This run uses the IHP SG13G2 PDK with a modified .lib file. The gates' delay, capacitance and power values were changed, so the results differ from those of the original IHP SG13G2. The other PDK files (.lef, .gds, wire RC) are unchanged.

--- config.mk ---
export PLATFORM = ihp-sg13g2
export DESIGN_NAME = rect_calc
export DESIGN_NICKNAME = d
export VERILOG_FILES = /design/src/rtl/rect_calc_pkg.sv /design/src/rtl/shift_add_mul.sv /design/src/rtl/rect_calc.sv
export SDC_FILE = /design/constraint.sdc
export NUM_CORES = 1
export LEC_CHECK = 0
export BUFFER_PORTS_ARGS = -buffer_cell sg13g2_buf_2
export CAP_MARGIN = 10
export CORE_ASPECT_RATIO = 0.6
export CORE_MARGIN = 20
export CORE_UTILIZATION = 55
export DETAILED_ROUTE_END_ITERATION = 12
export LIB_FILES = /design/modified/sg13g2_stdcell_typ_1p20V_25C.lib
export PLACE_DENSITY = 0.76
export SLEW_MARGIN = 30
export SYNTH_ARGS = -nofsm -noshare
export SYNTH_HDL_FRONTEND = slang
export SYNTH_HIERARCHICAL = 1
export SYNTH_SLANG_ARGS = --single-unit
--- constraint.sdc ---
create_clock -name clock -period 3.36 [get_ports clock]
set_input_delay 0.336 -clock clock [delete_from_list [all_inputs] [get_ports clock]]
set_output_delay 0.336 -clock clock [all_outputs]
set_load 0.01 [all_outputs]
--- src/rtl/rect_calc_pkg.sv ---
// Shared types and constants for the rect_calc perimeter/area unit.
package rect_calc_pkg;

  typedef enum logic [1:0] {
    IDLE,
    CALC,
    DONE
  } state_t;

  localparam logic MODE_PERIM = 1'b0;
  localparam logic MODE_AREA  = 1'b1;

  // Step counter width for an n-step multiply; never narrower than one bit.
  function automatic int unsigned step_cnt_w(input int unsigned n);
    return (n < 2) ? 1 : $clog2(n);
  endfunction

endpackage

--- src/rtl/shift_add_mul.sv ---
// Multi-cycle shift-add multiplier: one multiplier bit per clock, LSB first.
module shift_add_mul
  import rect_calc_pkg::*;
#(
  parameter int unsigned N = 4
) (
  input  logic           clock,
  input  logic           reset,
  input  logic           start,
  input  logic [N-1:0]   a,
  input  logic [N-1:0]   b,
  output logic           busy,
  output logic           done,
  output logic [2*N-1:0] product
);

  localparam int unsigned CW = step_cnt_w(N);
  localparam logic [CW-1:0] LAST = CW'(N - 1);

  logic [2*N-1:0] acc;
  logic [2*N-1:0] acc_next;
  logic [2*N-1:0] mcand;
  logic [N-1:0]   mplier;
  logic [CW-1:0]  cnt;

  always_comb begin
    acc_next = acc;
    if (mplier[0]) acc_next = acc + mcand;
  end

  // product is taken combinationally so the final partial sum lands on the done edge
  assign done    = busy && (cnt == LAST);
  assign product = acc_next;

  always_ff @(posedge clock) begin
    if (reset) begin
      acc    <= '0;
      mcand  <= '0;
      mplier <= '0;
      cnt    <= '0;
      busy   <= 1'b0;
    end else if (start) begin
      acc    <= '0;
      mcand  <= (2*N)'(a);
      mplier <= b;
      cnt    <= '0;
      busy   <= 1'b1;
    end else if (busy) begin
      acc    <= acc_next;
      mcand  <= mcand << 1;
      mplier <= mplier >> 1;
      cnt    <= cnt + 1'b1;
      if (cnt == LAST) busy <= 1'b0;
    end
  end

endmodule

--- src/rtl/rect_calc.sv ---
// Handshake-driven rectangle unit: perimeter 2(a+b) in one cycle or area a*b in N cycles.
module rect_calc
  import rect_calc_pkg::*;
#(
  parameter int unsigned N = 4
) (
  input  logic           clock,
  input  logic           reset,
  input  logic [N-1:0]   a,
  input  logic [N-1:0]   b,
  input  logic           mode,
  input  logic           dav_,
  output logic           rfd,
  output logic [2*N-1:0] out
);

  state_t state;
  state_t state_next;

  logic [N-1:0]   a_q;
  logic [N-1:0]   b_q;
  logic           mode_q;
  logic           accept;
  logic           out_we;
  logic [2*N-1:0] out_d;
  logic [2*N-1:0] perim;
  logic           mul_busy;
  logic           mul_done;
  logic [2*N-1:0] mul_product;

  assign accept = (state == IDLE) && !dav_;
  assign rfd    = (state == IDLE);
  assign perim  = ((2*N)'(a_q) + (2*N)'(b_q)) << 1;

  // The multiplier loads straight from the ports on the accepting edge so its
  // N steps finish on edge k+N rather than k+N+1.
  shift_add_mul #(
    .N(N)
  ) u_mul (
    .clock  (clock),
    .reset  (reset),
    .start  (accept && (mode == MODE_AREA)),
    .a      (a),
    .b      (b),
    .busy   (mul_busy),
    .done   (mul_done),
    .product(mul_product)
  );

  always_ff @(posedge clock) begin
    if (reset) state <= IDLE;
    else       state <= state_next;
  end

  always_comb begin
    state_next = state;
    out_we     = 1'b0;
    out_d      = '0;
    case (state)
      IDLE: begin
        if (!dav_) state_next = CALC;
      end
      CALC: begin
        if (mode_q == MODE_PERIM) begin
          out_we     = 1'b1;
          out_d      = perim;
          state_next = DONE;
        end else if (mul_done) begin
          out_we     = 1'b1;
          out_d      = mul_product;
          state_next = DONE;
        end else if (!mul_busy) begin
          state_next = IDLE;
        end
      end
      DONE: begin
        if (dav_) state_next = IDLE;
      end
      default: state_next = IDLE;
    endcase
  end

  always_ff @(posedge clock) begin
    if (reset) begin
      a_q    <= '0;
      b_q    <= '0;
      mode_q <= MODE_PERIM;
    end else if (accept) begin
      a_q    <= a;
      b_q    <= b;
      mode_q <= mode;
    end
  end

  always_ff @(posedge clock) begin
    if (reset)       out <= '0;
    else if (out_we) out <= out_d;
  end

endmodule

--- ihp-sg13g2_excerpts/config.mk ---
# Excerpt of ihp-sg13g2/config.mk
# A value set with ?= is a default, which the design's own settings replace.
export DONT_USE_CELLS += \
sg13g2_lgcp_1 \
sg13g2_sighold \
sg13g2_slgcp_1 \
sg13g2_dfrbp_2
export IO_PLACER_V ?= Metal2
export IO_PLACER_H ?= Metal3
export MIN_ROUTING_LAYER    ?= Metal2
export MAX_ROUTING_LAYER    ?= Metal5
--- ihp-sg13g2_excerpts/tech.lef ---
# Excerpt of ihp-sg13g2/lef/sg13g2_tech.lef
LAYER Metal1
  TYPE ROUTING ;
  DIRECTION HORIZONTAL ;
  PITCH 0.42 ;
  WIDTH 0.16 ;
END Metal1
LAYER Metal2
  TYPE ROUTING ;
  DIRECTION VERTICAL ;
  PITCH 0.48 ;
  WIDTH 0.20 ;
END Metal2
LAYER Metal3
  TYPE ROUTING ;
  DIRECTION HORIZONTAL ;
  PITCH 0.42 ;
  WIDTH 0.20 ;
END Metal3
LAYER Metal4
  TYPE ROUTING ;
  DIRECTION VERTICAL ;
  PITCH 0.48 ;
  WIDTH 0.20 ;
END Metal4
LAYER Metal5
  TYPE ROUTING ;
  DIRECTION HORIZONTAL ;
  PITCH 0.42 ;
  WIDTH 0.20 ;
END Metal5
# Excerpt of ihp-sg13g2/lef/sg13g2_stdcell.lef
SITE CoreSite
  CLASS CORE ;
  SIZE 0.48 BY 3.78 ;
END CoreSite
--- ihp-sg13g2_excerpts/setRC.tcl ---
# Excerpt of ihp-sg13g2/setRC.tcl
# Resistance in kohm and capacitance in pF, per um of wire. Final timing uses extracted values instead.
set_layer_rc -layer Metal2 -resistance 2.53519E-03 -capacitance 1.69121E-04
set_layer_rc -layer Metal3 -resistance 1.54329E-03 -capacitance 1.82832E-04
set_layer_rc -layer Metal4 -resistance 6.31424E-04 -capacitance 1.66454E-04
set_layer_rc -layer Metal5 -resistance 6.84051E-04 -capacitance 8.57431E-05
set_wire_rc -signal -resistance 2.07259E-03 -capacitance 1.73072E-04
set_wire_rc -clock -resistance 2.48603E-03 -capacitance 1.44812E-04
--- ihp-sg13g2_excerpts/modified/cells.lib ---
/* modified .lib: these are not the original PDK's values */
/* An excerpt, not the whole library; the values are the modified ones that the flow read. Cells:
   for some kinds of gate, the type with the most total area after synthesis of run 1. Some cells of
   the worst setup path after layout of run 1 are included. Some of that path's arcs have their
   delay table, with only the index points near the path's slews and loads. Where several tables fit
   an arc's edges, the slowest sets its delay; tables that set no delay on this path are left out.
   The other tables are samples, cut to their first index points. Other cells, attributes and tables
   are omitted. */
/* /design/modified/sg13g2_stdcell_typ_1p20V_25C.lib (modified) */
library (sg13g2_stdcell_typ_1p20V_25C) {
  delay_model : table_lookup;
  capacitive_load_unit (1,pf);
  leakage_power_unit : "1pW";
  time_unit : "1ns";
  voltage_unit : "1V";
  input_threshold_pct_fall : 50;
  input_threshold_pct_rise : 50;
  nom_voltage : 1.2;
  output_threshold_pct_fall : 50;
  output_threshold_pct_rise : 50;
  slew_lower_threshold_pct_fall : 20;
  slew_lower_threshold_pct_rise : 20;
  slew_upper_threshold_pct_fall : 80;
  slew_upper_threshold_pct_rise : 80;
  power_lut_template (POWER_7x7ds1) {
    variable_1 : input_transition_time;
    variable_2 : total_output_net_capacitance;
  }
  lu_table_template (TIMING_DELAY_7x7ds1) {
    variable_1 : input_net_transition;
    variable_2 : total_output_net_capacitance;
  }
  power_lut_template (passive_POWER_7x1ds1) {
    variable_1 : input_transition_time;
  }
  cell (sg13g2_a21oi_1) {
    area : 9.072;
    cell_leakage_power : 154.544;
    pin (Y) {
      direction : "output";
      function : "!((A1*A2)+B1)";
      internal_power () {
        related_pin : "B1";
        rise_power (POWER_7x7ds1) {
          index_1 ("0.0186, 0.0966");
          index_2 ("0.001, 0.0234");
          values ( \
            "0.00156539, 0.00187772", \
            "0.0015239, 0.00170401" \
          );
        }
      }
    }
    pin (A1) {
      direction : "input";
      capacitance : 0.00424963;
      rise_capacitance : 0.00421015;
      fall_capacitance : 0.00428911;
    }
    pin (A2) {
      direction : "input";
      capacitance : 0.00429978;
      rise_capacitance : 0.00436511;
      fall_capacitance : 0.00423446;
    }
    pin (B1) {
      direction : "input";
      capacitance : 0.00405839;
      rise_capacitance : 0.00415781;
      fall_capacitance : 0.00395898;
    }
  }
  cell (sg13g2_a22oi_1) {
    area : 10.8486;
    pin (Y) {
      direction : "output";
      function : "!((A1*A2)+(B1*B2))";
      timing () {
        related_pin : "B1";
        timing_sense : negative_unate;
        timing_type : combinational;
        when : "(A1 * !A2)";
        cell_fall (TIMING_DELAY_7x7ds1) {
          index_1 ("0.0186, 0.0966");
          index_2 ("0.001, 0.0234, 0.039");
          values ( \
            "0.0290742, 0.098067, 0.145367", \
            "0.0481547, 0.125634, 0.173485" \
          );
        }
      }
    }
    pin (A1) {
      direction : "input";
      capacitance : 0.00437609;
      rise_capacitance : 0.0043436;
      fall_capacitance : 0.00440858;
    }
    pin (A2) {
      direction : "input";
      capacitance : 0.00436492;
      rise_capacitance : 0.00443735;
      fall_capacitance : 0.00429251;
    }
    pin (B1) {
      direction : "input";
      capacitance : 0.0042834;
      rise_capacitance : 0.00447682;
      fall_capacitance : 0.00408999;
    }
    pin (B2) {
      direction : "input";
      capacitance : 0.0042517;
      rise_capacitance : 0.00434109;
      fall_capacitance : 0.00416232;
    }
  }
  cell (sg13g2_and2_1) {
    area : 9.072;
    cell_leakage_power : 195.406;
    pin (X) {
      direction : "output";
      function : "(A*B)";
      timing () {
        related_pin : "A";
        timing_sense : positive_unate;
        timing_type : combinational;
        cell_rise (TIMING_DELAY_7x7ds1) {
          index_1 ("0.0186, 0.0966, 0.174");
          index_2 ("0.001, 0.0234");
          values ( \
            "0.0716013, 0.145889", \
            "0.106366, 0.181705", \
            "0.12918, 0.205411" \
          );
        }
      }
    }
    pin (A) {
      direction : "input";
      capacitance : 0.00274596;
      rise_capacitance : 0.00274792;
      fall_capacitance : 0.002744;
    }
    pin (B) {
      direction : "input";
      capacitance : 0.00273901;
      rise_capacitance : 0.00279666;
      fall_capacitance : 0.00268136;
    }
  }
  cell (sg13g2_buf_1) {
    area : 7.2576;
    cell_leakage_power : 147.825;
    pin (X) {
      direction : "output";
      function : "A";
      timing () {
        related_pin : "A";
        timing_sense : positive_unate;
        timing_type : combinational;
        cell_rise (TIMING_DELAY_7x7ds1) {
          index_1 ("0.0186, 0.0966");
          index_2 ("0.001, 0.0234");
          values ( \
            "0.0397607, 0.092252", \
            "0.0663794, 0.119382" \
          );
        }
      }
    }
    pin (A) {
      direction : "input";
      capacitance : 0.00337245;
      rise_capacitance : 0.00341617;
      fall_capacitance : 0.00332873;
    }
  }
  cell (sg13g2_dfrbpq_1) {
    area : 48.9888;
    cell_leakage_power : 403.308;
    pin (Q) {
      direction : "output";
      function : "IQ";
      timing () {
        related_pin : "CLK";
        timing_sense : non_unate;
        timing_type : rising_edge;
        cell_fall (TIMING_DELAY_7x7ds1) {
          index_1 ("0.0186, 0.0966");
          index_2 ("0.039, 0.0648");
          values ( \
            "0.219358, 0.270773", \
            "0.253443, 0.304831" \
          );
        }
      }
    }
    pin (CLK) {
      direction : "input";
      capacitance : 0.00265889;
      rise_capacitance : 0.00285058;
      fall_capacitance : 0.00243526;
      internal_power () {
        rise_power (passive_POWER_7x1ds1) {
          index_1 ("0.0186, 0.0966, 0.174");
          values ( \
            "0.00773276, 0.00746235, 0.00748083" \
          );
        }
      }
    }
    pin (D) {
      direction : "input";
      capacitance : 0.00136284;
      rise_capacitance : 0.00135315;
      fall_capacitance : 0.00137253;
    }
    pin (RESET_B) {
      direction : "input";
      capacitance : 0.00488319;
      rise_capacitance : 0.00489273;
      fall_capacitance : 0.00487524;
    }
    ff (IQ,IQN) {
      clear : "RESET_B'";
      clocked_on : "CLK";
      next_state : "D";
    }
  }
  cell (sg13g2_inv_1) {
    area : 5.4432;
    cell_leakage_power : 51.0326;
    pin (Y) {
      direction : "output";
      function : "!(A)";
      timing () {
        related_pin : "A";
        timing_sense : negative_unate;
        timing_type : combinational;
        cell_rise (TIMING_DELAY_7x7ds1) {
          index_1 ("0.0186, 0.0966, 0.174");
          index_2 ("0.001, 0.0234");
          values ( \
            "0.0150122, 0.0619747", \
            "0.0290784, 0.0929867", \
            "0.0361053, 0.117552" \
          );
        }
      }
    }
    pin (A) {
      direction : "input";
      capacitance : 0.00275275;
      rise_capacitance : 0.00280243;
      fall_capacitance : 0.00270308;
    }
  }
  cell (sg13g2_mux2_1) {
    area : 18.144;
    cell_leakage_power : 332.558;
    pin (X) {
      direction : "output";
      function : "(!S*A0)+(S*A1)";
    }
    pin (A0) {
      direction : "input";
      capacitance : 0.00319763;
      rise_capacitance : 0.00324646;
      fall_capacitance : 0.00314879;
    }
    pin (A1) {
      direction : "input";
      capacitance : 0.0033173;
      rise_capacitance : 0.00336594;
      fall_capacitance : 0.00326867;
    }
    pin (S) {
      direction : "input";
      capacitance : 0.00580786;
      rise_capacitance : 0.00586108;
      fall_capacitance : 0.00575463;
    }
  }
  cell (sg13g2_mux2_2) {
    area : 19.9584;
    pin (X) {
      direction : "output";
      function : "(!S*A0)+(S*A1)";
      timing () {
        related_pin : "S";
        timing_sense : negative_unate;
        timing_type : combinational;
        when : "(A0 * !A1)";
        cell_fall (TIMING_DELAY_7x7ds1) {
          index_1 ("0.0966, 0.174, 0.3294, 0.6408");
          index_2 ("0.001, 0.0468, 0.078");
          values ( \
            "0.222315, 0.312987, 0.356503", \
            "0.246818, 0.337267, 0.380975", \
            "0.282056, 0.372455, 0.415943", \
            "0.333489, 0.423717, 0.467699" \
          );
        }
      }
    }
    pin (A0) {
      direction : "input";
      capacitance : 0.00318789;
      rise_capacitance : 0.00323328;
      fall_capacitance : 0.00314249;
    }
    pin (A1) {
      direction : "input";
      capacitance : 0.00330656;
      rise_capacitance : 0.00335211;
      fall_capacitance : 0.00326101;
    }
    pin (S) {
      direction : "input";
      capacitance : 0.00579851;
      rise_capacitance : 0.00585189;
      fall_capacitance : 0.00574511;
    }
  }
  cell (sg13g2_nand2_1) {
    area : 7.2576;
    cell_leakage_power : 99.1196;
    pin (Y) {
      direction : "output";
      function : "!(A*B)";
      internal_power () {
        related_pin : "B";
        rise_power (POWER_7x7ds1) {
          index_1 ("0.0186, 0.0966");
          index_2 ("0.001, 0.0234, 0.039");
          values ( \
            "0.00132352, 0.00142363, 0.00140688", \
            "0.00122002, 0.00133127, 0.00133479" \
          );
        }
      }
    }
    pin (A) {
      direction : "input";
      capacitance : 0.00372285;
      rise_capacitance : 0.00377666;
      fall_capacitance : 0.00366904;
    }
    pin (B) {
      direction : "input";
      capacitance : 0.00384177;
      rise_capacitance : 0.00399388;
      fall_capacitance : 0.00368966;
    }
  }
  cell (sg13g2_nand3_1) {
    area : 9.072;
    pin (Y) {
      direction : "output";
      function : "!(A*B*C)";
      timing () {
        related_pin : "B";
        timing_sense : negative_unate;
        timing_type : combinational;
        cell_fall (TIMING_DELAY_7x7ds1) {
          index_1 ("0.0186, 0.0966");
          index_2 ("0.001, 0.0234");
          values ( \
            "0.0565137, 0.199962", \
            "0.084059, 0.236449" \
          );
        }
      }
    }
    pin (A) {
      direction : "input";
      capacitance : 0.0037149;
      rise_capacitance : 0.0037613;
      fall_capacitance : 0.0036685;
    }
    pin (B) {
      direction : "input";
      capacitance : 0.00388224;
      rise_capacitance : 0.00401823;
      fall_capacitance : 0.00374625;
    }
    pin (C) {
      direction : "input";
      capacitance : 0.00384313;
      rise_capacitance : 0.00399932;
      fall_capacitance : 0.00368694;
    }
  }
  cell (sg13g2_nor2_1) {
    area : 7.2576;
    cell_leakage_power : 58.0465;
    pin (Y) {
      direction : "output";
      function : "!(A+B)";
    }
    pin (A) {
      direction : "input";
      capacitance : 0.00325353;
      rise_capacitance : 0.00322303;
      fall_capacitance : 0.00328402;
    }
    pin (B) {
      direction : "input";
      capacitance : 0.00312339;
      rise_capacitance : 0.00320226;
      fall_capacitance : 0.00304451;
    }
  }
  cell (sg13g2_nor4_2) {
    area : 21.7728;
    pin (Y) {
      direction : "output";
      function : "!(A+B+C+D)";
      timing () {
        related_pin : "C";
        timing_sense : negative_unate;
        timing_type : combinational;
        cell_rise (TIMING_DELAY_7x7ds1) {
          index_1 ("0.0966, 0.174");
          index_2 ("0.001, 0.0468, 0.078");
          values ( \
            "0.0967386, 0.329808, 0.485208", \
            "0.110107, 0.35021, 0.505811" \
          );
        }
      }
    }
    pin (A) {
      direction : "input";
      capacitance : 0.006162;
      rise_capacitance : 0.00609081;
      fall_capacitance : 0.00623318;
    }
    pin (B) {
      direction : "input";
      capacitance : 0.00611736;
      rise_capacitance : 0.0060988;
      fall_capacitance : 0.00613592;
    }
    pin (C) {
      direction : "input";
      capacitance : 0.0060691;
      rise_capacitance : 0.00609916;
      fall_capacitance : 0.00603905;
    }
    pin (D) {
      direction : "input";
      capacitance : 0.00592135;
      rise_capacitance : 0.00611899;
      fall_capacitance : 0.00572371;
    }
  }
  cell (sg13g2_o21ai_1) {
    area : 9.072;
    cell_leakage_power : 129.173;
    pin (Y) {
      direction : "output";
      function : "!((A1+A2)*B1)";
      timing () {
        related_pin : "B1";
        timing_sense : negative_unate;
        timing_type : combinational;
        when : "(!A1 * A2)";
        cell_rise (TIMING_DELAY_7x7ds1) {
          index_1 ("0.0186, 0.0966, 0.174");
          index_2 ("0.001, 0.0234, 0.039");
          values ( \
            "0.0199206, 0.0789359, 0.118675", \
            "0.0379939, 0.111915, 0.152518", \
            "0.0475093, 0.139422, 0.183351" \
          );
        }
      }
    }
    pin (A1) {
      direction : "input";
      capacitance : 0.00374242;
      rise_capacitance : 0.00384524;
      fall_capacitance : 0.0036396;
    }
    pin (A2) {
      direction : "input";
      capacitance : 0.00370807;
      rise_capacitance : 0.00391557;
      fall_capacitance : 0.00350056;
    }
    pin (B1) {
      direction : "input";
      capacitance : 0.00356269;
      rise_capacitance : 0.00366258;
      fall_capacitance : 0.0034628;
    }
  }
  cell (sg13g2_or2_1) {
    area : 9.072;
    cell_leakage_power : 143.619;
    pin (X) {
      direction : "output";
      function : "(A+B)";
      timing () {
        related_pin : "A";
        timing_sense : positive_unate;
        timing_type : combinational;
        cell_rise (TIMING_DELAY_7x7ds1) {
          index_1 ("0.0186, 0.0966, 0.174");
          index_2 ("0.001, 0.0234, 0.039");
          values ( \
            "0.0467844, 0.101543, 0.137592", \
            "0.0776302, 0.132823, 0.168917", \
            "0.0975225, 0.153437, 0.189496" \
          );
        }
      }
    }
    pin (A) {
      direction : "input";
      capacitance : 0.00251812;
      rise_capacitance : 0.00250849;
      fall_capacitance : 0.00252775;
    }
    pin (B) {
      direction : "input";
      capacitance : 0.00234306;
      rise_capacitance : 0.00239594;
      fall_capacitance : 0.00229018;
    }
  }
  cell (sg13g2_tiehi) {
    area : 7.2576;
    cell_leakage_power : 60.3887;
    pin (L_HI) {
      direction : "output";
      function : "1";
    }
  }
  cell (sg13g2_xnor2_1) {
    area : 14.5152;
    cell_leakage_power : 200.61;
    pin (Y) {
      direction : "output";
      function : "!(A^B)";
      timing () {
        related_pin : "B";
        timing_sense : positive_unate;
        timing_type : combinational;
        when : "A";
        cell_rise (TIMING_DELAY_7x7ds1) {
          index_1 ("0.0186, 0.0966");
          index_2 ("0.001, 0.0234");
          values ( \
            "0.0544575, 0.107917", \
            "0.0802648, 0.13493" \
          );
        }
      }
    }
    pin (A) {
      direction : "input";
      capacitance : 0.00713967;
      rise_capacitance : 0.00718182;
      fall_capacitance : 0.00709752;
    }
    pin (B) {
      direction : "input";
      capacitance : 0.00646215;
      rise_capacitance : 0.0064892;
      fall_capacitance : 0.0064351;
    }
  }
}
The following results are with the modified .lib, not the original.
The excerpt's cells in the synthesized netlist of run 1:

Cells by type
* dfrbpq_1: count 42, area of all instances 2057.5 um^2
* a21oi_1: count 40, area of all instances 362.9 um^2
* nand2_1: count 50, area of all instances 362.9 um^2
* nor2_1: count 43, area of all instances 312.1 um^2
* xnor2_1: count 15, area of all instances 217.7 um^2
* nand3_1: count 11, area of all instances 99.8 um^2
* o21ai_1: count 11, area of all instances 99.8 um^2
* buf_1: count 9, area of all instances 65.3 um^2
* inv_1: count 12, area of all instances 65.3 um^2
* mux2_1: count 3, area of all instances 54.4 um^2
* and2_1: count 4, area of all instances 36.3 um^2
* a22oi_1: count 3, area of all instances 32.5 um^2
* or2_1: count 3, area of all instances 27.2 um^2
* nor4_2: count 1, area of all instances 21.8 um^2
* mux2_2: count 1, area of all instances 20.0 um^2
* tiehi: count 2, area of all instances 14.5 um^2
* other types (16): count 60, area of all instances 678.6 um^2
* all cells: count 310, area of all instances 4528.6 um^2

Worst setup path after layout of run 1, arc by arc:

Loads are pin plus wire capacitance. Wire resistance can move a delay away from a plain table lookup.

* path kind: register to register
* clock arrival at the launching flip-flop: 0.1925 ns

Arc by arc
* dfrbpq_1: pins CLK -> Q, transitions rise -> fall, wire delay to the input 0.0000 ns, input slew 0.0336 ns, load 0.0425 pF, cell delay 0.2321 ns, output arrival 0.4246 ns
* nand3_1: pins B -> Y, transitions fall -> rise, wire delay to the input 0.0009 ns, input slew 0.1216 ns, load 0.0071 pF, cell delay 0.0903 ns, output arrival 0.5158 ns
* nand3_1: pins B -> Y, transitions rise -> fall, wire delay to the input 0.0001 ns, input slew 0.0663 ns, load 0.0137 pF, cell delay 0.1576 ns, output arrival 0.6736 ns
* nor4_2: pins C -> Y, transitions fall -> rise, wire delay to the input 0.0001 ns, input slew 0.1428 ns, load 0.0219 pF, cell delay 0.2128 ns, output arrival 0.8865 ns
* mux2_2: pins S -> X, transitions rise -> fall, wire delay to the input 0.0004 ns, input slew 0.2019 ns, load 0.0103 pF, cell delay 0.2714 ns, output arrival 1.1584 ns
* a21oi_1: pins A1 -> Y, transitions fall -> rise, wire delay to the input 0.0000 ns, input slew 0.0536 ns, load 0.0074 pF, cell delay 0.0718 ns, output arrival 1.2302 ns
* xnor2_1: pins B -> Y, transitions rise -> rise, wire delay to the input 0.0001 ns, input slew 0.0710 ns, load 0.0058 pF, cell delay 0.0833 ns, output arrival 1.3136 ns
* nand3_1: pins B -> Y, transitions rise -> fall, wire delay to the input 0.0001 ns, input slew 0.0660 ns, load 0.0044 pF, cell delay 0.0958 ns, output arrival 1.4095 ns
* o21ai_1: pins B1 -> Y, transitions fall -> rise, wire delay to the input 0.0000 ns, input slew 0.0793 ns, load 0.0052 pF, cell delay 0.0472 ns, output arrival 1.4567 ns
* a22oi_1: pins B1 -> Y, transitions rise -> fall, wire delay to the input 0.0000 ns, input slew 0.0709 ns, load 0.0040 pF, cell delay 0.0518 ns, output arrival 1.5085 ns
* nor2_1: pins B -> Y, transitions fall -> rise, wire delay to the input 0.0000 ns, input slew 0.0524 ns, load 0.0035 pF, cell delay 0.0512 ns, output arrival 1.5597 ns

* arrival: 1.5597 ns
* data required time: 3.4455 ns
* slack: 1.8858 ns

The following results are with the modified .lib, not the original.
==> impl_results.md, run 1 <==
* Post-CTS sizing at 0
* Critical Path AT at 1560 ps
* Wire length on Metal2 at 3880 microns
* Area delta synth->final at 15.1%
* Via count at 2217
* Wire per inst at 20.8 microns
* Yosys warnings at 4
* Fmax at 0.678 GHz
* Compound-cell area share of the yosys netlist at 13.1%
* DRT antenna net count at 0
* Total GRT Usage at 6.75%
* DR DRC count at 0
* Final wirelength at 8160 microns
* Die height at 110 microns
* Max Slew Vio Count at 0
* Period utilization at 43.9%
* Post-layout min period at 1470 ps
* Crit path launch type: flop
* Port Buf Inserts at 20
* Htree depth at 3
* Setup total negative slack at 0 ps
* TritonCTS Buffers at 9
* WL Metal3 at 4150 microns
* Worst Path Buf+Inv at 0
* Status: finished clean
* Rel. slew slack at 89.2%
* Final global-route overflow total at 0
* Xor-xnor portion of the synthesized cell area at 8.01%
* Slew @ Worst Pin at 270 ps
* Antenna violations before repair at 0
* Via density per instance at 5.64
* Vias in the first global route at 2271
* Clock sink count at 42
* RSZ-0062 raised after global routing: false
* Cell family with most CP delay: simple AND/OR/NAND/NOR gates
* Most frequent cells in the layout: nand2_1 (50), nor2_1 (43), dfrbpq_1 (42), tiehi (42), a21oi_1 (40)
* Yosys reg bits at 42
* Worst Skew at 5.17 ps
* Ys flop type: dfrbpq_1
* Full die area at 17300 sq um
* Clock transition at the registers of the reported paths at 30 ps
* WP data required at 3450 ps
* Die Span X at 157 microns
* Post-Synthesis Cells at 310
* Slowest cell on crit path: mux2_2
* Effective utilization at floorplan at 60.4%
* Slowest cell delay on critical path at 270 ps
* Post-CTS Setup Bufs at 0
* Setup violations, final at 0
* N_diodes at 0
* Static Leak at 165 nW
* PD cells at 157 nW/um^2
* Seq/Total Area, Yosys at 45.4%
* Element type at the critical path end: flop
* Critical-path cell list: nand3_1, nand3_1, nor4_2, mux2_2, a21oi_1, xnor2_1, nand3_1, o21ai_1, a22oi_1, nor2_1
* Commonest non-fill, non-tap cell in the layout: nand2_1
* Clk Latency, worst-skew pair at 200 ps
* Max_cap viols at 0
* Yosys cell types at 32
* Post-Syn Area at 4530 sq um
* First-pass GRT wire length at 13200 microns
* Row Count at 17
* Drt first pass iters at 4
* Main combinational cell family by area after synthesis: simple AND/OR/NAND/NOR gates
* CORE AREA at 7500 sq um
* Largest net degree at the start of global routing at 9
* Cell with the most instances on the worst path: nand3_1
* Non-Filler Instances at 393
* CTS Hold Buffers Added at 0
* CTS tree: done
* Worst vdd ir at 3.43 mV
* Drt initial violations at 205
* CP max FO at 8
* Placed cells at 378
* Final nets at 401
* CP Class: flop to flop
* Mux cell area share after synthesis at 1.64%
* IO Pins at 21
* Simple-gate share of the synthesized area at 28.3%
* Layout cell share with drive strength beyond 1 at 9.67%
* CTS root buffer: buf_4
* Hold WC Path Type: flop to flop
* Post-DP HPWL at 6350 microns
* Max-fanout violation count at 0
* Syn avg cell area at 14.6 sq um
* Top layer in use: Metal5
* Worst-case clock buffer depth at 2
* Metal4 Routed Length at 124 microns
* Final core occ at 69.6%
* GPL Wtd Cong at 0.493
* Endpoints failing hold at 0
* Num tapcells at 0
layout make-up:
| class | instances | area [sq um] |
|---|---|---|
| tie | 42 | 305 |
| timing repair buffer | 38 | 312 |
| fill | 381 | 2280 |
| sequential | 42 | 2060 |
| clock buffer | 9 | 131 |
| clock inverter | 6 | 32.7 |
| inverter | 12 | 65.3 |
| multi-input combinational | 244 | 2310 |
routing by layer:
layer / global-route usage, % / vias to the layer above
Metal5: 0 / -
Metal4: 0 / 2
Metal3: 12.6 / 32
Metal2: 14.5 / 993
Metal1: - / 1190
worst reg2reg max path: stages, from the launching register on:
cell,delay (ps)
dfrbpq_1,230
nand3_1,90
nand3_1,160
nor4_2,210
mux2_2,270
a21oi_1,70
xnor2_1,80
nand3_1,100
o21ai_1,50
a22oi_1,50
nor2_1,50
sequential cells by signal (all words and copies together), names as in the netlist:
register / flops
u_mul/acc: 8
u_mul/busy: 1
u_mul/mcand: 8
b_q: 4
state: 2
a_q: 4
mode_q: 1
out: 8
u_mul/mplier: 4
u_mul/cnt: 2
final timing paths:
| kind | start | end | slack (ps) | cells after the start |
|---|---|---|---|---|
| setup reg to reg | u_mul/mcand[3] | out[6] | 1890 | 10 |
| setup / recovery | u_mul/mcand[3] | out[6] | 1890 | 10 |
| hold / removal | out[7] | out[7] | 270 | 2 |
| hold reg to reg | out[7] | out[7] | 270 | 2 |
metrics by stage:
stage | cell area, sq um | power (mW) | setup WS (ps) | hold WS, ps
finish | 5210 | 0.819 | 1890 | 268
global route | 5210 | 0.858 | 1800 | 279
CTS | 5210 | 0.825 | 1900 | 270
detailed placement | 5050 | 0.591 | 1910 | 261
global placement | 5050 | 0.589 | 1980 | 258
floorplan | 4820 | 0.561 | 2040 | 263
report_power, final:
group	switching (mW)	total (mW)	internal [mW]
Combinational	0.0549	0.0820	0.0270
Clock	0.124	0.232	0.107
Sequential	0.0155	0.506	0.490
Yosys cell counts (2+ instances only):
master | number | area share, %
nand2_1 | 50 | 8.0
nor2_1 | 43 | 6.9
dfrbpq_1 | 42 | 45
a21oi_1 | 40 | 8.0
nand2b_1 | 16 | 3.2
xnor2_1 | 15 | 4.8
inv_1 | 12 | 1.4
nor3_1 | 12 | 2.4
nand3_1 | 11 | 2.2
o21ai_1 | 11 | 2.2
xor2_1 | 10 | 3.2
buf_1 | 9 | 1.4
a221oi_1 | 4 | 1.3
and2_1 | 4 | 0.80
a22oi_1 | 3 | 0.72
mux2_1 | 3 | 1.2
nand2_2 | 3 | 0.72
or2_1 | 3 | 0.60
a21o_1 | 2 | 0.56
and3_1 | 2 | 0.56
nor4_1 | 2 | 0.48
or3_1 | 2 | 0.56
tiehi | 2 | 0.32
cell families after synthesis:
logic type,after synthesis
AO/OA/AOI/OAI,61
XOR/XNOR,25
buffers and inverters,22
flip-flops,42
multiplexers,4
other,2
AND/OR/NAND/NOR,154
(Power assumes the default switching activity.)
==> run 2: changes to the inputs <==
==> constraint.sdc (replaced) <==
create_clock -name clock -period 1.4 [get_ports clock]
set_input_delay 0.14 -clock clock [delete_from_list [all_inputs] [get_ports clock]]
set_output_delay 0.14 -clock clock [all_outputs]
set_load 0.01 [all_outputs]
The following results are with the modified .lib, not the original.
==> run 2 against run 1 <==
Highest routed layer is now Metal4; critical endpoint unchanged; largest cell class unchanged; design area grew 2.3%; non-clock buffer count grew 13; cell count grew 3.3%; via count grew 3.1%; largest power group unchanged.
==> impl_results.md, run 2 (synthesis results as in run 1) <==
* Worst Path Buf+Inv at 0
* Antenna violations before repair at 0
* Area delta synth->final at 17.7%
* WP data required at 1490 ps
* DRT antenna net count at 0
* Max_cap viols at 0
* Clock sink count at 42
* Static Leak at 160 nW
* Cell family with most CP delay: simple AND/OR/NAND/NOR gates
* Clock transition at the registers of the reported paths at 40 ps
* RSZ-0062 raised after global routing: true
* Fmax at 0.729 GHz
* Total GRT Usage at 6.76%
* Via density per instance at 5.63
* Row Count at 17
* Final wirelength at 8340 microns
* Critical Path AT at 1470 ps
* Clk Latency, worst-skew pair at 200 ps
* IO Pins at 21
* Dpl ws at 4.94 ps
* Most frequent cells in the layout: nand2_1 (50), nor2_1 (42), tiehi (42), a21oi_1 (39), dfrbpq_1 (34)
* Full die area at 17300 sq um
* Final setup margin at 27.3 ps
* Vias in the first global route at 2272
* GPL Wtd Cong at 0.492
* Post-layout min period at 1370 ps
* Period utilization at 98.0%
* First-pass GRT wire length at 13200 microns
* Element type at the critical path end: flop
* TritonCTS Buffers at 9
* Drt first pass iters at 4
* CORE AREA at 7500 sq um
* Final global-route overflow total at 0
* Final Total Pwr at 1.97 mW
* DR DRC count at 0
* Critical-path cell list: nand2_1, nand3_1, nor4_2, mux2_2, a21oi_2, xnor2_1, nand3_1, o21ai_1, a22oi_1, nor2_1
* Final nets at 414
* Slew @ Worst Pin at 261 ps
* CP Class: flop to flop
* Drt initial violations at 131
* Effective utilization at floorplan at 60.4%
* Num tapcells at 0
* Max-fanout violation count at 0
* Post-DP HPWL at 6440 microns
* Biggest registers after layout: out (8), u_mul/acc (8), u_mul/mcand (8)
* Hold WS at 97.5 ps
* Slowest cell on crit path: mux2_2
* Worst Skew at 4.74 ps
* Htree depth at 3
* PD cells at 370 nW/um^2
* N_diodes at 0
* Rel. slew slack at 89.6%
* Wire per inst at 20.5 microns
* CP max FO at 6
* Setup violations, final at 0
* Status: finished clean
* Endpoints failing hold at 0
* Worst-case clock buffer depth at 2
* CTS root buffer: buf_4
* Max Slew Vio Count at 0
* Worst vdd ir at 4.01 mV
* Commonest non-fill, non-tap cell in the layout: nand2_1
* Layout cell share with drive strength beyond 1 at 11.8%
* Via count at 2285
* Largest net degree at the start of global routing at 9
* Slowest cell delay on critical path at 280 ps
* Die height at 110 microns
* Hold WC Path Type: input port to flop
* Port Buf Inserts at 20
* Cell with the most instances on the worst path: nand3_1
* CTS Hold Buffers Added at 0
* CTS tree: done
* Crit path launch type: flop
* Die Span X at 157 microns
## run 2: cell count changes in the layout (fill, tap and decap cells not counted)
| cell | before | now |
|---|---|---|
| a21oi_2 | 1 | 2 |
| nor2_2 | 0 | 1 |
| dfrbpq_2 | 0 | 8 |
| dfrbpq_1 | 42 | 34 |
| nor2_1 | 43 | 42 |
| buf_1 | 18 | 31 |
| a21oi_1 | 40 | 39 |
## run 2: routing by layer
layer	wire length (microns)	global-route usage, %	up-vias
Metal5	0	0	-
Metal1	-	-	1207
Metal2	3940	15.5	1020
Metal3	4160	11.9	58
Metal4	236	0	0
## run 2: cell type report
cell class	instances	area [sq um]
repair buffers	51	406
fillers	382	2160
flip-flops and latches	42	2070
tie cells	42	305
multi-input cells	244	2320
clock inverters	6	32.7
clock buffers	9	131
inverters	12	65.3
## run 2: per-stage QoR
stage,TNS (ps),utilization [%],instances,instance area (sq um)
6_report,0,71.1,406,5330
5_1_grt,-140,71.1,406,5330
4_1_cts,0,70.2,399,5260
3_5_place_dp,0,68.0,384,5090
3_3_place_gp,0,68.0,384,5090
2_1_floorplan,0,-,350,4820
## run 2: final timing paths
path / start / end / slack (ps) / depth (start not counted)
max: u_mul/mcand[3] / out[6] / 30 / 10
min: b[2] / b_q[2] / 100 / 3
max reg2reg: u_mul/mcand[3] / out[6] / 30 / 10
min reg2reg: out[7] / out[7] / 270 / 2
## run 2: report_power, final
part / switching (mW) / internal (mW) / total (mW)
sequential: 0.0366 / 1.18 / 1.21
combinational: 0.136 / 0.0678 / 0.204
clock: 0.295 / 0.257 / 0.552
total: 0.467 / 1.50 / 1.97
## run 2: timing repair
item,in CTS,in global routing
setup endpoints to repair,1,4
resized for setup,0,10
setup buffers,0,7
pin swaps,1,8
## run 2: worst register-to-register path, delay by kind of cell (launching register included)
kind             cells  stage delay [ps]
AND/OR/NAND/NOR      5              560
multiplexers         1              280
flip-flops           1              190
AO/OA/AOI/OAI        3              160
XOR/XNOR             1               80
==> run 3: changes to the inputs <==
--- a/config.mk
+++ b/config.mk
@@ -7,13 +7,14 @@
 export LEC_CHECK = 0
 export BUFFER_PORTS_ARGS = -buffer_cell sg13g2_buf_2
 export CAP_MARGIN = 10
+export CELL_PAD_IN_SITES_DETAIL_PLACEMENT = 2
+export CELL_PAD_IN_SITES_GLOBAL_PLACEMENT = 2
 export CORE_ASPECT_RATIO = 0.6
 export CORE_MARGIN = 20
-export CORE_UTILIZATION = 55
+export CORE_UTILIZATION = 39
 export DETAILED_ROUTE_END_ITERATION = 12
 export LIB_FILES = /design/modified/sg13g2_stdcell_typ_1p20V_25C.lib
-export PLACE_DENSITY = 0.76
-export SLEW_MARGIN = 30
+export PLACE_DENSITY_LB_ADDON = 0.1
 export SYNTH_ARGS = -nofsm -noshare
 export SYNTH_HDL_FRONTEND = slang
 export SYNTH_HIERARCHICAL = 1
The following results are with the modified .lib, not the original.
==> run 3 against run 2 <==
The run now ends with setup timing unresolved; non-clock buffer count is 7 higher; worst hold slack better by 51 ps; register-to-register slack got worse by 60 ps; combinational power rose by 3%; count of clock-buffer cells in the layout stayed put; cell count increased by 1.7%; design area grew 2.7%; sequential share of layout area fell by 1.1 points; worst setup slack worse by 61 ps; total power grew 17%; critical path depth is the same; via count shrank 0.96%; critical endpoint unchanged; highest routed layer unchanged.
==> impl_results.md, run 3 (synthesis results as in run 1) <==
* Status: finished with violations
* Violated checks: setup timing
* Hold WS at 148 ps
* Period utilization at 102%
* Wire per inst at 24.4 microns
* Num tapcells at 0
* Full die area at 22100 sq um
* Cell family with most CP delay: simple AND/OR/NAND/NOR gates
* WL Metal3 at 4930 microns
* Critical Path AT at 1480 ps
* Via density per instance at 5.48
* Post-layout min period at 1430 ps
* Slowest cell on crit path: mux2_2
* Metal4 Routed Length at 86 microns
* Non-Filler Instances at 413
* Static Leak at 363 nW
* Most frequent cells in the layout: nand2_1 (50), tiehi (42), nor2_1 (41), a21oi_1 (39), buf_1 (37)
* Setup violations, final at 2
* Clock transition at the registers of the reported paths at 30 ps
* Max Slew Vio Count at 0
* Reg2reg path depth at 10
* Htree depth at 3
* PD cells at 422 nW/um^2
* WP data required at 1450 ps
* Clock sink count at 42
* Largest net degree at the start of global routing at 9
* Critical Path Source: u_mul/mcand[2]
* DRT antenna net count at 0
* CP max FO at 7
* Row Count at 21
* Worst vdd ir at 11.1 mV
* Cell with the most instances on the worst path: nand3_1
* Worst-case clock buffer depth at 2
* CORE AREA at 11000 sq um
* WP depth at 10
* CTS tree: done
* Drt first pass iters at 4
* Max_cap viols at 0
* Setup total negative slack at -49.7 ps
* First-pass GRT wire length at 15800 microns
* Endpoints failing hold at 0
* Hold Crit Start: reset
* Vias in the first global route at 2573
* Total GRT Usage at 6.25%
* Effective utilization at floorplan at 41.1%
* N_diodes at 0
* Critical-path cell list: nand3_1, nand3_1, nor4_2, mux2_2, a21oi_2, xnor2_1, nand3_1, o21ai_1, a22oi_1, nor2_1
* Via count at 2263
* IO Pins at 21
* Crit path launch type: flop
* Die Span X at 179 microns
* Die height at 123 microns
* Layout cell share with drive strength beyond 1 at 11.9%
* RSZ-0062 raised after global routing: true
* DR DRC count at 0
* Area delta synth->final at 21.0%
* TritonCTS Buffers at 9
* Worst Path Buf+Inv at 0
* Post-DP HPWL at 7800 microns
* Clk Latency, worst-skew pair at 150 ps
* Max-fanout violation count at 0
* CTS Hold Buffers Added at 0
* Placed inst area at 5130 sq um
* Slowest cell delay on critical path at 280 ps
* Reg2reg setup slack at -30 ps
* Hold WC Path Type: input port to flop
* Slew @ Worst Pin at 255 ps
* Final core occ at 49.7%
* Final wirelength at 10100 microns
* Rel. slew slack at 89.8%
* Wire length on Metal2 at 5070 microns
* Port Buf Inserts at 20
* CTS root buffer: buf_8
* Worst Hold Depth at 2
* Drt initial violations at 76
* Worst Skew at 4.40 ps
* Worst r2r src: u_mul/mcand[2]
* Antenna violations before repair at 0
* Biggest registers after layout: out (8), u_mul/acc (8), u_mul/mcand (8)
* Final nets at 421
* Commonest non-fill, non-tap cell in the layout: nand2_1
* GPL Wtd Cong at 0.483
* Placed cells at 389
* CP Class: flop to flop
* Final setup margin at -34.0 ps
* Final global-route overflow total at 0
* Element type at the critical path end: flop
* Fmax at 0.697 GHz
* Design Area, Final at 5480 sq um
[run 3: cell count changes in the layout (fill, tap and decap cells not counted)]
cell,change
buf_1,+6
buf_2,+1
buf_4,-9
buf_8,+9
dfrbpq_1,+2
dfrbpq_2,-2
nor2_1,-1
nor2_2,+1
nor4_1,-1
nor4_2,+1
[run 3: final timing paths]
kind                  to
hold / removal    mode_q
setup / recovery  out[6]
hold reg to reg   out[7]
setup reg to reg  out[6]
[run 3: through the flow]
stage	power, mW	setup WS (ps)
final	2.31	-34.0
after global placement	1.42	27.6
after detailed placement	1.43	-31.3
after floorplan	1.35	82.6
after CTS	2.33	10.4
after global routing	2.41	-179
[run 3: worst reg2reg max path, stage by stage, from the launching register on]
cell and delay, ps:
dfrbpq_2 200, nand3_1 80, nand3_1 150, nor4_2 230
mux2_2 280, a21oi_2 60, xnor2_1 70, nand3_1 100
o21ai_1 60, a22oi_1 50, nor2_1 50
[run 3: power breakdown]
part           total [mW]  internal [mW]  switching (mW)
registers            1.22           1.18          0.0373
clock network       0.881          0.506           0.374
logic               0.210         0.0683           0.142
[run 3: layout make-up]
class                   count  area [sq um]
inverters                  12          65.3
multi-input cells         244          2340
repair buffers             58           459
flip-flops and latches     42          2070
fillers                   775          5530
tie cells                  42           305
clock inverters             6          32.7
clock buffers               9           212
[run 3: metal layers]
| layer | GRT usage [%] | up-vias | part of all wire (%) |
|---|---|---|---|
| Metal1 | - | 1225 | - |
| Metal2 | 13.8 | 1019 | 50 |
| Metal3 | 11.4 | 19 | 49 |
| Metal4 | 0 | 0 | 0.85 |
| Metal5 | 0 | - | 0 |
[run 3: timing repair]
| action | 4_1_cts | 5_1_grt |
|---|---|---|
| pin swaps | 3 | 10 |
| cloned | 0 | 0 |
| gates resized for setup | 2 | 8 |
| setup buffers | 0 | 9 |
| setup endpoints to repair | 2 | 4 |
